## src/rtl/div_pkg.sv

```systemverilog
// Shared definitions for the iterative divider sequencer.
// Latency: n/a (types, constants and elaboration-time helpers only).
// Backpressure: n/a.
//
// Contents: FSM state encoding, divide-by-zero quotient pattern and the
// iteration counter width helper.
package div_pkg;

    // State encoding, kept as named constants so waveform decoders and
    // any future debug taps share one source of truth.
    localparam logic [2:0] ST_IDLE_ENC = 3'd0;
    localparam logic [2:0] ST_PREP_ENC = 3'd1;
    localparam logic [2:0] ST_ITER_ENC = 3'd2;
    localparam logic [2:0] ST_FIX_ENC  = 3'd3;
    localparam logic [2:0] ST_DONE_ENC = 3'd4;

    typedef enum logic [2:0] {
        IDLE = ST_IDLE_ENC,
        PREP = ST_PREP_ENC,
        ITER = ST_ITER_ENC,
        FIX  = ST_FIX_ENC,
        DONE = ST_DONE_ENC
    } div_state_t;

    // Quotient reported on divide-by-zero: all ones. Stored wide and sliced
    // down to the instance width, so WIDTH may not exceed DBZ_MAX_WIDTH.
    localparam int DBZ_MAX_WIDTH = 128;
    localparam logic [DBZ_MAX_WIDTH-1:0] DBZ_QUOTIENT = '1;

    // Width of the iteration counter, which has to reach WIDTH-1.
    function automatic int cnt_width(input int width);
        return (width > 1) ? $clog2(width) : 1;
    endfunction

endpackage

```

## src/rtl/div_seq_ctrl_if.sv

```systemverilog
// Request/response bundle between the execute stage and the divider.
// Latency: n/a (wiring only).
// Backpressure: req_valid/req_ready on the request side, resp_valid/resp_ready on the response side.
//
// master: execute/writeback side (drives request, kill, resp_ready)
// slave : divider side (drives req_ready, response, busy)
interface div_seq_ctrl_if #(
    parameter int WIDTH = 32
);
    logic             req_valid;
    logic             req_ready;
    logic [WIDTH-1:0] a;
    logic [WIDTH-1:0] b;
    logic             signctl;
    logic             remainder_out;
    logic             kill;
    logic             resp_valid;
    logic             resp_ready;
    logic [WIDTH-1:0] result;
    logic             dbz;
    logic             busy;

    modport master (
        output req_valid, a, b, signctl, remainder_out, kill, resp_ready,
        input  req_ready, resp_valid, result, dbz, busy
    );

    modport slave (
        input  req_valid, a, b, signctl, remainder_out, kill, resp_ready,
        output req_ready, resp_valid, result, dbz, busy
    );
endinterface

```

## src/rtl/div_step.sv

```systemverilog
// One restoring radix-2 division step: shift {rem,quo} left, subtract divisor if it fits.
// Latency: combinational.
// Backpressure: none.
//
// Ports: rem[W:0], quo[W-1:0], divisor[W-1:0] in; rem_nxt[W:0], quo_nxt[W-1:0] out.
module div_step
    import div_pkg::*;
#(
    parameter int WIDTH = 32
) (
    input  logic [WIDTH:0]   rem,
    input  logic [WIDTH-1:0] quo,
    input  logic [WIDTH-1:0] divisor,
    output logic [WIDTH:0]   rem_nxt,
    output logic [WIDTH-1:0] quo_nxt
);

    logic [WIDTH:0] rem_sh;
    logic [WIDTH:0] rem_sub;
    logic           fits;

    always_comb begin
        rem_sh  = {rem[WIDTH-1:0], quo[WIDTH-1]};
        // If rem's top bit was set, the true shifted value overflows rem_sh
        // and is certainly >= divisor; the modulo-2^(W+1) difference is
        // still exact because the true difference is below the divisor.
        fits    = rem[WIDTH] | (rem_sh >= {1'b0, divisor});
        rem_sub = rem_sh - {1'b0, divisor};
        rem_nxt = fits ? rem_sub : rem_sh;
        quo_nxt = {quo[WIDTH-2:0], fits};
    end

endmodule

```

## src/rtl/div_seq_ctrl.sv

```systemverilog
// Sequencer for the iterative integer divider: signed/unsigned, divide-by-zero, flush (kill).
// Latency: response valid WIDTH+3 edges after accept (accept edge counted as the first), 3 for divide-by-zero.
// Backpressure: req_ready only in IDLE; result/dbz held in DONE until resp_ready; one op in flight.
//
// Ports: clk, rst (sync, active-high), bus (div_seq_ctrl_if.slave):
//   req_valid/req_ready/a/b/signctl/remainder_out  request
//   kill                                           flush of the op in flight
//   resp_valid/resp_ready/result/dbz               response
//   busy                                           controller not idle
module div_seq_ctrl
    import div_pkg::*;
#(
    parameter int WIDTH = 32
) (
    input  logic          clk,
    input  logic          rst,
    div_seq_ctrl_if.slave bus
);

    localparam int CNT_W = cnt_width(WIDTH);
    localparam logic [CNT_W-1:0] LAST_CNT = CNT_W'(WIDTH - 1);

    div_state_t       state;
    logic             req_ready_q;
    logic             resp_valid_q;
    logic             busy_q;
    logic [WIDTH-1:0] result_q;
    logic             dbz_q;

    // Operand registers. b_reg holds the raw divisor until PREP, then |b|.
    logic [WIDTH-1:0] a_reg;
    logic [WIDTH-1:0] b_reg;
    logic             signctl_q;
    logic             rem_sel;
    logic             neg_q;
    logic             neg_r;

    logic [WIDTH:0]   rem;
    logic [WIDTH-1:0] quo;
    logic [CNT_W-1:0] count;

    logic [WIDTH-1:0] abs_a;
    logic [WIDTH-1:0] abs_b;
    logic [WIDTH:0]   step_rem;
    logic [WIDTH-1:0] step_quo;
    logic [WIDTH-1:0] rem_lo;
    logic [WIDTH-1:0] quo_fix;
    logic [WIDTH-1:0] rem_fix;
    logic [WIDTH-1:0] fix_result;

    div_step #(
        .WIDTH (WIDTH)
    ) u_step (
        .rem     (rem),
        .quo     (quo),
        .divisor (b_reg),
        .rem_nxt (step_rem),
        .quo_nxt (step_quo)
    );

    // Magnitudes of the latched operands. The most negative value maps to
    // itself, which read as unsigned is exactly its magnitude.
    always_comb begin
        abs_a = (signctl_q && a_reg[WIDTH-1]) ? -a_reg : a_reg;
        abs_b = (signctl_q && b_reg[WIDTH-1]) ? -b_reg : b_reg;
    end

    // Sign fix-up and result selection, loaded into result_q in FIX.
    // Divide-by-zero also passes through FIX so result_q has one load point.
    always_comb begin
        rem_lo  = rem[WIDTH-1:0];
        quo_fix = neg_q ? -quo : quo;
        rem_fix = neg_r ? -rem_lo : rem_lo;
        if (dbz_q) begin
            fix_result = rem_sel ? a_reg : DBZ_QUOTIENT[WIDTH-1:0];
        end else begin
            fix_result = rem_sel ? rem_fix : quo_fix;
        end
    end

    always_ff @(posedge clk) begin
        if (rst) begin
            state        <= IDLE;
            req_ready_q  <= 1'b1;
            resp_valid_q <= 1'b0;
            busy_q       <= 1'b0;
            result_q     <= '0;
            dbz_q        <= 1'b0;
            a_reg        <= '0;
            b_reg        <= '0;
            signctl_q    <= 1'b0;
            rem_sel      <= 1'b0;
            neg_q        <= 1'b0;
            neg_r        <= 1'b0;
            rem          <= '0;
            quo          <= '0;
            count        <= '0;
        end else if (bus.kill) begin
            // In IDLE this only blocks a same-cycle accept; elsewhere it
            // abandons the operation without a response.
            state        <= IDLE;
            req_ready_q  <= 1'b1;
            resp_valid_q <= 1'b0;
            busy_q       <= 1'b0;
        end else begin
            case (state)
                IDLE: begin
                    if (bus.req_valid) begin
                        a_reg       <= bus.a;
                        b_reg       <= bus.b;
                        signctl_q   <= bus.signctl;
                        rem_sel     <= bus.remainder_out;
                        dbz_q       <= 1'b0;
                        req_ready_q <= 1'b0;
                        busy_q      <= 1'b1;
                        state       <= PREP;
                    end
                end
                PREP: begin
                    neg_q <= signctl_q & (a_reg[WIDTH-1] ^ b_reg[WIDTH-1]);
                    neg_r <= signctl_q & a_reg[WIDTH-1];
                    if (b_reg == '0) begin
                        dbz_q <= 1'b1;
                        state <= FIX;
                    end else begin
                        rem   <= '0;
                        quo   <= abs_a;
                        b_reg <= abs_b;
                        count <= '0;
                        state <= ITER;
                    end
                end
                ITER: begin
                    rem   <= step_rem;
                    quo   <= step_quo;
                    count <= count + 1'b1;
                    if (count == LAST_CNT) begin
                        state <= FIX;
                    end
                end
                FIX: begin
                    result_q     <= fix_result;
                    resp_valid_q <= 1'b1;
                    state        <= DONE;
                end
                DONE: begin
                    if (bus.resp_ready) begin
                        resp_valid_q <= 1'b0;
                        busy_q       <= 1'b0;
                        req_ready_q  <= 1'b1;
                        state        <= IDLE;
                    end
                end
                default: begin
                    state        <= IDLE;
                    req_ready_q  <= 1'b1;
                    resp_valid_q <= 1'b0;
                    busy_q       <= 1'b0;
                end
            endcase
        end
    end

    assign bus.req_ready  = req_ready_q;
    assign bus.resp_valid = resp_valid_q;
    assign bus.busy       = busy_q;
    assign bus.result     = result_q;
    assign bus.dbz        = dbz_q;

endmodule

```

## src/flat_wrapper.sv

```systemverilog
// flat-port wrapper written by rule: the top's interface ports become plain ports
module div_seq_ctrl_flat import div_pkg::*;
#(
    parameter int WIDTH = 32
)
  (clk, rst, bus_req_valid, bus_a, bus_b, bus_signctl, bus_remainder_out, bus_kill, bus_resp_ready, bus_req_ready, bus_resp_valid, bus_result, bus_dbz, bus_busy);
  div_seq_ctrl_if #(.WIDTH(WIDTH)) bus_i ();
  input  logic clk;
  input  logic rst;
  input wire logic [$bits(bus_i.req_valid)-1:0] bus_req_valid;
  input wire logic [$bits(bus_i.a)-1:0] bus_a;
  input wire logic [$bits(bus_i.b)-1:0] bus_b;
  input wire logic [$bits(bus_i.signctl)-1:0] bus_signctl;
  input wire logic [$bits(bus_i.remainder_out)-1:0] bus_remainder_out;
  input wire logic [$bits(bus_i.kill)-1:0] bus_kill;
  input wire logic [$bits(bus_i.resp_ready)-1:0] bus_resp_ready;
  output wire logic [$bits(bus_i.req_ready)-1:0] bus_req_ready;
  output wire logic [$bits(bus_i.resp_valid)-1:0] bus_resp_valid;
  output wire logic [$bits(bus_i.result)-1:0] bus_result;
  output wire logic [$bits(bus_i.dbz)-1:0] bus_dbz;
  output wire logic [$bits(bus_i.busy)-1:0] bus_busy;
  assign bus_i.req_valid = bus_req_valid;
  assign bus_i.a = bus_a;
  assign bus_i.b = bus_b;
  assign bus_i.signctl = bus_signctl;
  assign bus_i.remainder_out = bus_remainder_out;
  assign bus_i.kill = bus_kill;
  assign bus_i.resp_ready = bus_resp_ready;
  assign bus_req_ready = bus_i.req_ready;
  assign bus_resp_valid = bus_i.resp_valid;
  assign bus_result = bus_i.result;
  assign bus_dbz = bus_i.dbz;
  assign bus_busy = bus_i.busy;
  div_seq_ctrl #(.WIDTH(WIDTH)) u_core (.clk(clk), .rst(rst), .bus(bus_i));
endmodule
```

## config.mk

```make
export PLATFORM = asap7
export DESIGN_NAME = div_seq_ctrl_flat
export DESIGN_NICKNAME = d
export VERILOG_FILES = /design/src/rtl/div_pkg.sv /design/src/rtl/div_seq_ctrl_if.sv /design/src/rtl/div_step.sv /design/src/rtl/div_seq_ctrl.sv /design/src/flat_wrapper.sv
export SDC_FILE = /design/constraint.sdc
export NUM_CORES = 1
export LEC_CHECK = 0
export BUFFER_PORTS_ARGS = -buffer_cell BUFx2_ASAP7_75t_R
export CAP_MARGIN = 20
export CORE_ASPECT_RATIO = 0.6
export CORE_MARGIN = 1
export CORE_UTILIZATION = 45
export CORNER = WC
export CTS_BUF_LIST = BUFx2_ASAP7_75t_R
export DETAILED_ROUTE_END_ITERATION = 8
export GPL_TIMING_DRIVEN = 0
export SLEW_MARGIN = 20
export SYNTH_ARGS = -nofsm -noshare
export SYNTH_HDL_FRONTEND = slang
export SYNTH_SLANG_ARGS = --single-unit
export TNS_END_PERCENT = 20
```

## constraint.sdc

```tcl
# times in ps, capacitances in fF
create_clock -name clk -period 1300 [get_ports clk]
set_input_delay 260 -clock clk [delete_from_list [all_inputs] [get_ports clk]]
set_output_delay 260 -clock clk [all_outputs]
set_load 1 [all_outputs]
```

==> summary.txt, run 1 <==
worst hold stages: 1
CTS root buf: BUFx2
synthesized area: 205 µm²
Clk pin slew, worst setup/hold paths: 81 ps
WL M4: 825 µm
H-Tree Depth: 4
syn nets: 1,744
crit end category: flop
worst-margin pin slew: 220 ps
Leakage Power: 3200 nW
peak supply drop: 0.591 mV
reg2reg path depth: 14
Layout area overhead: 7.63%
DIE AREA: 548 µm²
critical path class: reg -> reg
Hold-fix buffers, CTS: 0
status: complete, no violations
CTS sink count: 177
max cap viols: 0
largest net degree at the start of global routing: 18
boundary pin count: 107
# rows: 60
crit-path max FO: 10
DR WL/cell: 2.94 µm
Starting Density: 0.460
dpl hpwl: 4620 µm
commonest cells after routing, fill and taps aside: 287 x BUFx2, 177 x DFFHQNx1, 164 x AO21x1
max reg flops: 33
commonest non-fill, non-tap cell in the layout: BUFx2
Design Area, Final: 221 µm²
Total Power: 0.321 mW
Port Buffers: 105
RSZ-0062 raised after global routing: false
Synth area leader: DFFHQNx1
r2r startpoint: u_core.b_reg[0]
Post-CTS Resized: 0
Fmax: 1220 MHz
post-placement cell count: 1,928
total track usage: 0.124
crit path DAT: 948 ps
# diodes: 0
CTS tree: done
M2 Routed Length: 2530 µm
top_reg_cell synth: DFFHQNx1
HP Class: reg -> reg
iteration count of the initial detailed-routing pass: 4
fraction of registers with async set/reset: 0
Syn Inst Count: 1,672
CTS Buf Count: 17
DRC viols: 0
via density per instance: 8.46
Largest Register: u_core.rem
yosys warns: 1
Slew Limit Fails: 0
Setup Total Neg Slack: 0 ps
fin nets: 1,868
Synth area leaders: DFFHQNx1 25%, XNOR2x2 9.9%, AO21x1 7.0%
Hold Path Sink: u_core.bus.result[28]
overall via count from detail_route: 16.6k
final setup fails: 0
mean area per synthesized cell: 0.123 µm²
post-route insts no fill: 1,960
routability congestion estimate from global placement: 0.620
Hold Path Origin: u_core.bus.result[28]
die width: 29.6 µm
share of Yosys cell area claimed by the top area cell type: 0.252
fin crit share: 0.632
first-pass GRT wire length: 8270 µm
DP Area: 217 µm²
first-iteration detailed-routing DRC count: 404
Yosys cell types: 56
PD cells: 1450 nW/µm²
sequential share of the synthesized area: 0.252
grt ovf: 0
post-CTS setup buffers: 0
Synth Register Bits: 177
Setup Skew: 15.5 ps
Post-Route WL: 5770 µm
Startpoint Class: flop
worst r2r dst: u_core.rem[28]
M3 wire length: 2310 µm
Hold Fails Final Rpt: 0
vias in the first global route: 13.9k
clock buffer depth: 2
Period minus WS final: 822 ps
core region area: 445 µm²
Worst-Skew Late Latency: 147 ps
Die Height: 18.5 µm
Required @ worst endpoint: 1426 ps
Filler cells: 2,390
R2R Setup Slk: 478 ps
ANT nets after route: 0
share of cells above drive strength 1: 0.465
relative max-transition margin: 0.314
worst max-delay path, cell delays in order (launching register included):
cell and delay [ps]:
DFFHQNx1 123, INVx1 50, AND2x2 45, FAx1 42
MAJx2 58, OA211x2 57, OAI21x1 34, AO21x1 48
AND4x2 65, OAI21x1 56, BUFx6f 62, BUFx12f 40
OR4x1 64, OAI21x1 14, AO21x2 27
logic make-up after synthesis:
logic type / Yosys count / share of synthesized area
XOR/XNOR: 176 / 0.139
buffers and inverters: 327 / 0.107
AND/OR/NAND/NOR: 450 / 0.201
AO/OA/AOI/OAI: 529 / 0.293
adder cells (fa/ha/maj): 13 / 0.00868
flip-flops: 177 / 0.252
area by class of cell:
class | count | area, µm² | share of cell area
multi-input combinational | 1168 | 131 | 0.596
inverter | 125 | 5.50 | 0.0249
clock buffer | 17 | 1.24 | 0.00562
clock inverter | 15 | 2.35 | 0.0106
sequential | 177 | 51.6 | 0.234
timing repair buffer | 105 | 7.65 | 0.0347
buffer | 202 | 16.4 | 0.0743
tap | 151 | 4.40 | 0.0200
report_power, final:
part	internal, mW	total (mW)	switching [mW]
registers	0.134	0.142	0.00750
logic	0.0556	0.108	0.0502
clock network	0.0174	0.0703	0.0529
Yosys cell counts (3+ instances only):
library cell and number:
OAI22x1 11, AOI211x1 21, AO21x1 164, AND2x4 3
XOR2x2 32, AO21x2 4, BUFx3 18, AND2x2 103
BUFx2 165, OR4x1 5, BUFx6f 11, OR3x1 34
MAJx2 12, NAND2x1 111, AND4x1 25, AOI21x1 20
OA21x2 65, OR2x2 20, BUFx4f 3, DFFHQNx1 177
AND4x2 7, INVx1 123, OA222x2 3, XNOR2x2 126
XNOR2x1 18, AO222x2 10, AND5x1 10, OAI21x1 36
OA31x2 4, AO221x1 24, AO32x1 49, NOR2x1 47
AND3x1 74, OA211x2 95, AO22x1 13
stage by stage:
step,setup slack (ps),utilization,hold WS [ps]
4_1_cts,488,0.495,74.5
5_1_grt,452,0.495,76.8
2_1_floorplan,622,-,74.0
3_5_place_dp,504,0.487,76.4
6_report,478,0.495,73.8
3_3_place_gp,504,0.487,76.4
routing by layer:
metal | vias up | GRT usage
M7 | - | 0
M3 | 1273 | 0.203
M4 | 130 | 0.0502
M6 | 0 | 0
M2 | 9140 | 0.343
M1 | 6029 | -
M5 | 2 | 0.0166
how the worst max path moves through the flow:
stage / startpoint / slack [ps] / depth (start not counted) / endpoint
after floorplan: u_core.b_reg[0] / 622 / 14 / u_core.rem[28]
after global placement: u_core.b_reg[0] / 504 / 14 / u_core.rem[29]
after detailed placement: u_core.b_reg[0] / 504 / 14 / u_core.rem[28]
after CTS: u_core.b_reg[0] / 488 / 14 / u_core.rem[28]
after global routing: u_core.b_reg[0] / 452 / 14 / u_core.rem[29]
final: u_core.b_reg[0] / 478 / 14 / u_core.rem[28]
(Power assumes the default switching activity.)
==> run 2: changes to the inputs <==
==> constraint.sdc (replaced) <==
# times in ps, capacitances in fF
create_clock -name clk -period 820 [get_ports clk]
set_input_delay 164 -clock clk [delete_from_list [all_inputs] [get_ports clk]]
set_output_delay 164 -clock clk [all_outputs]
set_load 1 [all_outputs]
==> summary.txt, run 2 (synthesis gave the netlist of run 1 again) <==
status: complete, no violations
register area: 51.6 µm² (unchanged)
# rows: 60 (unchanged)
H-Tree Depth: 4 (unchanged)
largest net degree at the start of global routing: 18 (unchanged)
critical path class: reg -> reg
Startpoint Class: flop
relative max-transition margin: 0.324 (+0.00971)
area of the multi-input gates: 131 µm² (unchanged)
boundary pin count: 107 (unchanged)
Hold Fails Final Rpt: 0 (unchanged)
DIE AREA: 548 µm² (unchanged)
die width: 29.6 µm (unchanged)
HP Class: in -> reg
Leakage Power: 3200 nW (about the same)
grt M2 use: 0.343 (unchanged)
Port Buffers: 105 (unchanged)
Worst-Skew Late Latency: 147 ps (about the same)
Design Area, Final: 221 µm² (about the same)
Layout area overhead: 7.67% (about the same)
Die Height: 18.5 µm (unchanged)
fin nets: 1,869 (+0.054%)
routability congestion estimate from global placement: 0.620 (unchanged)
Fmax: 1250 MHz (+2.5%)
post-CTS setup buffers: 0 (unchanged)
Starting Density: 0.460 (unchanged)
crit path DAT: 929 ps (-19 ps)
worst r2r dst: u_core.rem[31]
CTS root buf: BUFx2
PD cells: 2300 nW/µm² (+58%)
post-placement cell count: 1,928 (unchanged)
Clk pin slew, worst setup/hold paths: 81 ps (about the same)
DR WL/cell: 2.95 µm (+0.10%)
final setup fails: 0 (unchanged)
CTS Buf Count: 17 (unchanged)
final worst slack: 18.1 ps (-460 ps)
dpl hpwl: 4620 µm (unchanged)
r2r startpoint: u_core.quo[31]
Final Core Density: 0.496 (about the same)
crit-path max FO: 10 (unchanged)
post-route insts no fill: 1,961 (+0.051%)
CTS tree: done
Setup Skew: 14.6 ps (-0.908 ps)
total track usage: 0.124 (unchanged)
# diodes: 0 (unchanged)
M3 usage: 0.203 (unchanged)
overall via count from detail_route: 16.7k (+0.48%)
via density per instance: 8.49 (+0.43%)
max cap viols: 0 (unchanged)
M4 global-route usage: 0.0502 (unchanged)
crit end category: flop
DP Area: 217 µm² (unchanged)
worst hold slack: 62.1 ps (-11.7 ps)
Post-Route WL: 5780 µm (+0.16%)
CTS sink count: 177 (unchanged)
grt ovf: 0 (unchanged)
crit path launch: u_core.quo[31]
Post-CTS Resized: 0 (unchanged)
ANT nets after route: 0 (unchanged)
Required @ worst endpoint: 947 ps (-480 ps)
fin crit share: 0.978 (+0.346)
Largest Register: u_core.rem
DP Worst Slack: 23.7 ps (-480 ps)
DRC viols: 0 (unchanged)
Slew Limit Fails: 0 (unchanged)
Period minus WS final: 802 ps (-19.7 ps)
core region area: 445 µm² (unchanged)
max reg flops: 33 (unchanged)
CP endpoint: u_core.rem[31]
busiest layer in global routing: M2
clock buffer depth: 2 (unchanged)
Total Power: 0.507 mW (+58%)
commonest non-fill, non-tap cell in the layout: BUFx2
peak supply drop: 0.936 mV (+58%)
Setup Total Neg Slack: 0 ps (unchanged)
R2R Setup Slk: 18 ps (-460 ps)
Filler cells: 2,392 (+0.084%)
worst-margin pin slew: 216 ps (-3.11 ps)
share of cells above drive strength 1: 0.466 (about the same)
iteration count of the initial detailed-routing pass: 4 (unchanged)
reg2reg path depth: 13 (-1)
commonest cells after routing, fill and taps aside: 288 x BUFx2, 177 x DFFHQNx1, 164 x AO21x1
first-pass GRT wire length: 8270 µm (unchanged)
vias in the first global route: 13.9k (unchanged)
Hold-fix buffers, CTS: 0 (unchanged)
RSZ-0062 raised after global routing: false
first-iteration detailed-routing DRC count: 453 (+12%)
## run 2: cell types whose count changed in the layout (fill, tap and decap cells not counted)
cell   previous run  this run
BUFx2           287       288
## run 2: power by group
group / total [mW] / leakage [nW] / internal [mW] / switching, mW
clock network: 0.112 / 42.3 / 0.0276 / 0.0842
registers: 0.224 / 461 / 0.212 / 0.0117
logic: 0.171 / 2700 / 0.0882 / 0.0798
## run 2: layout make-up
type	instances	share of cell area
clock inverter	15	0.0106
timing repair buffer	106	0.0350
inverter	125	0.0249
tap	151	0.0200
sequential	177	0.234
clock buffer	17	0.00562
multi-input combinational	1168	0.596
buffer	202	0.0743
## run 2: per-layer routing
metal	vias to the layer above	routed length [µm]	share of wire
M1	6031	-	-
M2	9240	2570	0.45
M3	1243	2310	0.40
M4	137	789	0.14
M5	2	103	0.018
M6	0	1	0.00017
M7	-	0	0
## run 2: how the worst min path moves through the flow
stage / cells after the start / start / end
floorplan: 1 / u_core.bus.result[17] / u_core.bus.result[17]
global placement: 1 / u_core.bus.result[29] / u_core.bus.result[29]
detailed placement: 1 / u_core.bus.result[12] / u_core.bus.result[12]
CTS: 3 / bus_resp_ready / u_core.state[2]
global route: 3 / bus_resp_ready / u_core.state[2]
finish: 3 / rst / u_core.state[0]
## run 2: worst max-delay path: stages, from the launching register on
cell and delay [ps]:
DFFHQNx1 139, AND2x2 59, FAx1 55, MAJx2 56, OA211x2 47, OAI21x1 27
AO21x1 50, AND4x2 40, OAI21x1 76, BUFx6f 69, OA21x2 44, XNOR2x1 36
AO32x1 43, BUFx3 25
==> run 3: changes to the inputs <==
--- a/config.mk
+++ b/config.mk
@@ -7,7 +7,6 @@
 export LEC_CHECK = 0
 export BUFFER_PORTS_ARGS = -buffer_cell BUFx2_ASAP7_75t_R
 export CAP_MARGIN = 20
-export CORE_ASPECT_RATIO = 0.6
 export CORE_MARGIN = 1
 export CORE_UTILIZATION = 45
 export CORNER = WC
==> summary.txt, run 3 (synthesis gave the netlist of run 1 again) <==
status: complete, no violations
grt ovf: 0 (unchanged)
Setup Total Neg Slack: 0 ps (unchanged)
boundary pin count: 107 (unchanged)
Layout area overhead: 7.52%
core region area: 448 µm² (+0.63%)
DP Area: 217 µm² (about the same)
commonest non-fill, non-tap cell in the layout: BUFx2
Hold Path Sink: u_core.state[0]
R2R Setup Slk: 29 ps (+11 ps)
total track usage: 0.124 (-0.000483)
internal power: 0.327 mW (-0.36%)
max reg flops: 33 (unchanged)
post-CTS setup buffers: 0 (unchanged)
Die Height: 23.3 µm (+26%)
share of cells above drive strength 1: 0.465 (-0.000591)
CTS tree: done
Setup Skew: 18.6 ps (+4.04 ps)
crit path DAT: 924 ps (-5 ps)
P_sw: 0.169 mW (-4.0%)
commonest cells after routing, fill and taps aside: 288 x BUFx2, 177 x DFFHQNx1, 164 x AO21x1
Filler cells: 2,409 (+0.71%)
Design Area, Final: 220 µm² (-0.14%)
worst r2r dst: u_core.rem[28]
relative max-transition margin: 0.357 (+0.0336)
via density per instance: 8.14 (-4.2%)
Worst-Skew Late Latency: 162 ps (+15 ps)
CTS sink count: 177 (unchanged)
ANT nets after route: 0 (unchanged)
CTS Buf Count: 17 (unchanged)
Required @ worst endpoint: 953 ps (+7 ps)
final setup fails: 0 (unchanged)
Hold-fix buffers, CTS: 0 (unchanged)
reg2reg path depth: 14 (+1)
peak supply drop: 1.33 mV (+43%)
overall via count from detail_route: 16.0k (-4.0%)
worst-margin pin slew: 206 ps (-10.7 ps)
# diodes: 0 (unchanged)
power share of the combinational group: 0.338 (about the same)
M2 Routed Length: 2160 µm (-16%)
dpl hpwl: 4340 µm (-6.0%)
vias in the first global route: 14.3k (+2.3%)
Post-CTS Resized: 0 (unchanged)
r2r startpoint: u_core.b_reg[0]
H-Tree Depth: 4 (unchanged)
crit-path max FO: 10 (unchanged)
worst hold slack: 43.4 ps (-18.7 ps)
fin crit share: 0.964 (-0.0138)
power share of the clock group: 0.213 (-0.008)
critical path class: reg -> reg
Largest Register: u_core.rem
fin nets: 1,868 (-0.054%)
first-iteration detailed-routing DRC count: 309 (-32%)
Hold Fails Final Rpt: 0 (unchanged)
DRC viols: 0 (unchanged)
HP Class: in -> reg
post-route insts no fill: 1,964 (+0.15%)
Clk pin slew, worst setup/hold paths: 87 ps (+6 ps)
Fmax: 1260 MHz (+1.4%)
crit end category: flop
CTS root buf: BUFx2
Hold Path Origin: rst
largest net degree at the start of global routing: 17 (-1)
clock buffer depth: 2 (unchanged)
DIE AREA: 545 µm² (-0.51%)
PD cells: 2260 nW/µm² (-1.5%)
Post-Route WL: 5550 µm (-3.9%)
die width: 23.3 µm (-21%)
post-placement cell count: 1,933 (+0.26%)
Starting Density: 0.457 (-0.00288)
Sw Ratio: 0.338 (-0.00834)
# rows: 78 (+30%)
Startpoint Class: flop
RSZ-0062 raised after global routing: false
Slew Limit Fails: 0 (unchanged)
Leakage Power: 3200 nW (-0.15%)
max cap viols: 0 (unchanged)
iteration count of the initial detailed-routing pass: 4 (unchanged)
Port Buffers: 105 (unchanged)
DR WL/cell: 2.83 µm (-4.0%)
M3 wire length: 2780 µm (+20%)
WL M4: 506 µm (-36%)
Seq pwr share: 0.449 (+0.006)
Period minus WS final: 791 ps (-11.3 ps)
worst hold stages: 3 (unchanged)
routability congestion estimate from global placement: 0.599 (-3.4%)
first-pass GRT wire length: 8120 µm (-1.8%)
run 3: cell count changes in the layout (fill, tap and decap cells not counted), sizes merged:
cell / previous run / this run
CKINVDC: 4 / 3
INV: 136 / 135
run 3: metrics by stage:
stage / setup WS, ps / total power, mW / util
2_1_floorplan: 142 / 0.372 / -
3_3_place_gp: 49.2 / 0.398 / 0.485
3_5_place_dp: 47.4 / 0.399 / 0.485
4_1_cts: 29.3 / 0.500 / 0.492
5_1_grt: 6.35 / 0.515 / 0.492
6_report: 29.4 / 0.499 / 0.492
run 3: worst max-delay path by stage:
stage                          end  cells after the start            start  slack, ps
floorplan           u_core.rem[28]                     14  u_core.b_reg[0]        142
global placement    u_core.rem[29]                     14  u_core.b_reg[0]         49
detailed placement  u_core.rem[29]                     14  u_core.b_reg[0]         47
CTS                 u_core.rem[29]                     14  u_core.b_reg[0]         29
global route        u_core.rem[28]                     14  u_core.b_reg[0]          6
finish              u_core.rem[28]                     14  u_core.b_reg[0]         29
run 3: final cells by class:
type	count	area (µm²)	area share
Tap cell	156	4.55	0.0206
Timing Repair Buffer	105	7.65	0.0347
Inverter	125	5.50	0.0249
Sequential cell	177	51.6	0.234
Clock buffer	18	1.31	0.00595
Multi-Input combinational cell	1168	131	0.597
Clock inverter	13	1.90	0.00860
Buffer	202	16.4	0.0744
run 3: power groups by stage:
| stage | logic, mW | registers [mW] | clock network [mW] |
|---|---|---|---|
| CTS | 0.167 | 0.224 | 0.108 |
| finish | 0.168 | 0.224 | 0.106 |
| floorplan | 0.142 | 0.230 | 0 |
| global route | 0.175 | 0.225 | 0.115 |
| global placement | 0.166 | 0.232 | 0 |
| detailed placement | 0.167 | 0.232 | 0 |
run 3: worst max-delay path: stages, from the launching register on:
cell	delay [ps]
DFFHQNx1	120
INVx1	47
AND2x2	45
FAx1	40
MAJx2	58
OA211x2	58
OAI21x1	30
AO21x1	38
AND4x2	63
OAI21x1	60
BUFx6f	62
BUFx12f	37
OR4x1	63
OAI21x1	14
AO21x2	27
run 3: routing by layer:
metal  up-vias  track usage  share of wire
M2        8917        0.285           0.39
M5           0       0.0250          0.019
M1        6032            -              -
M7           -            0              0
M3         943        0.258           0.50
M4          92       0.0302          0.091
M6           0            0              0
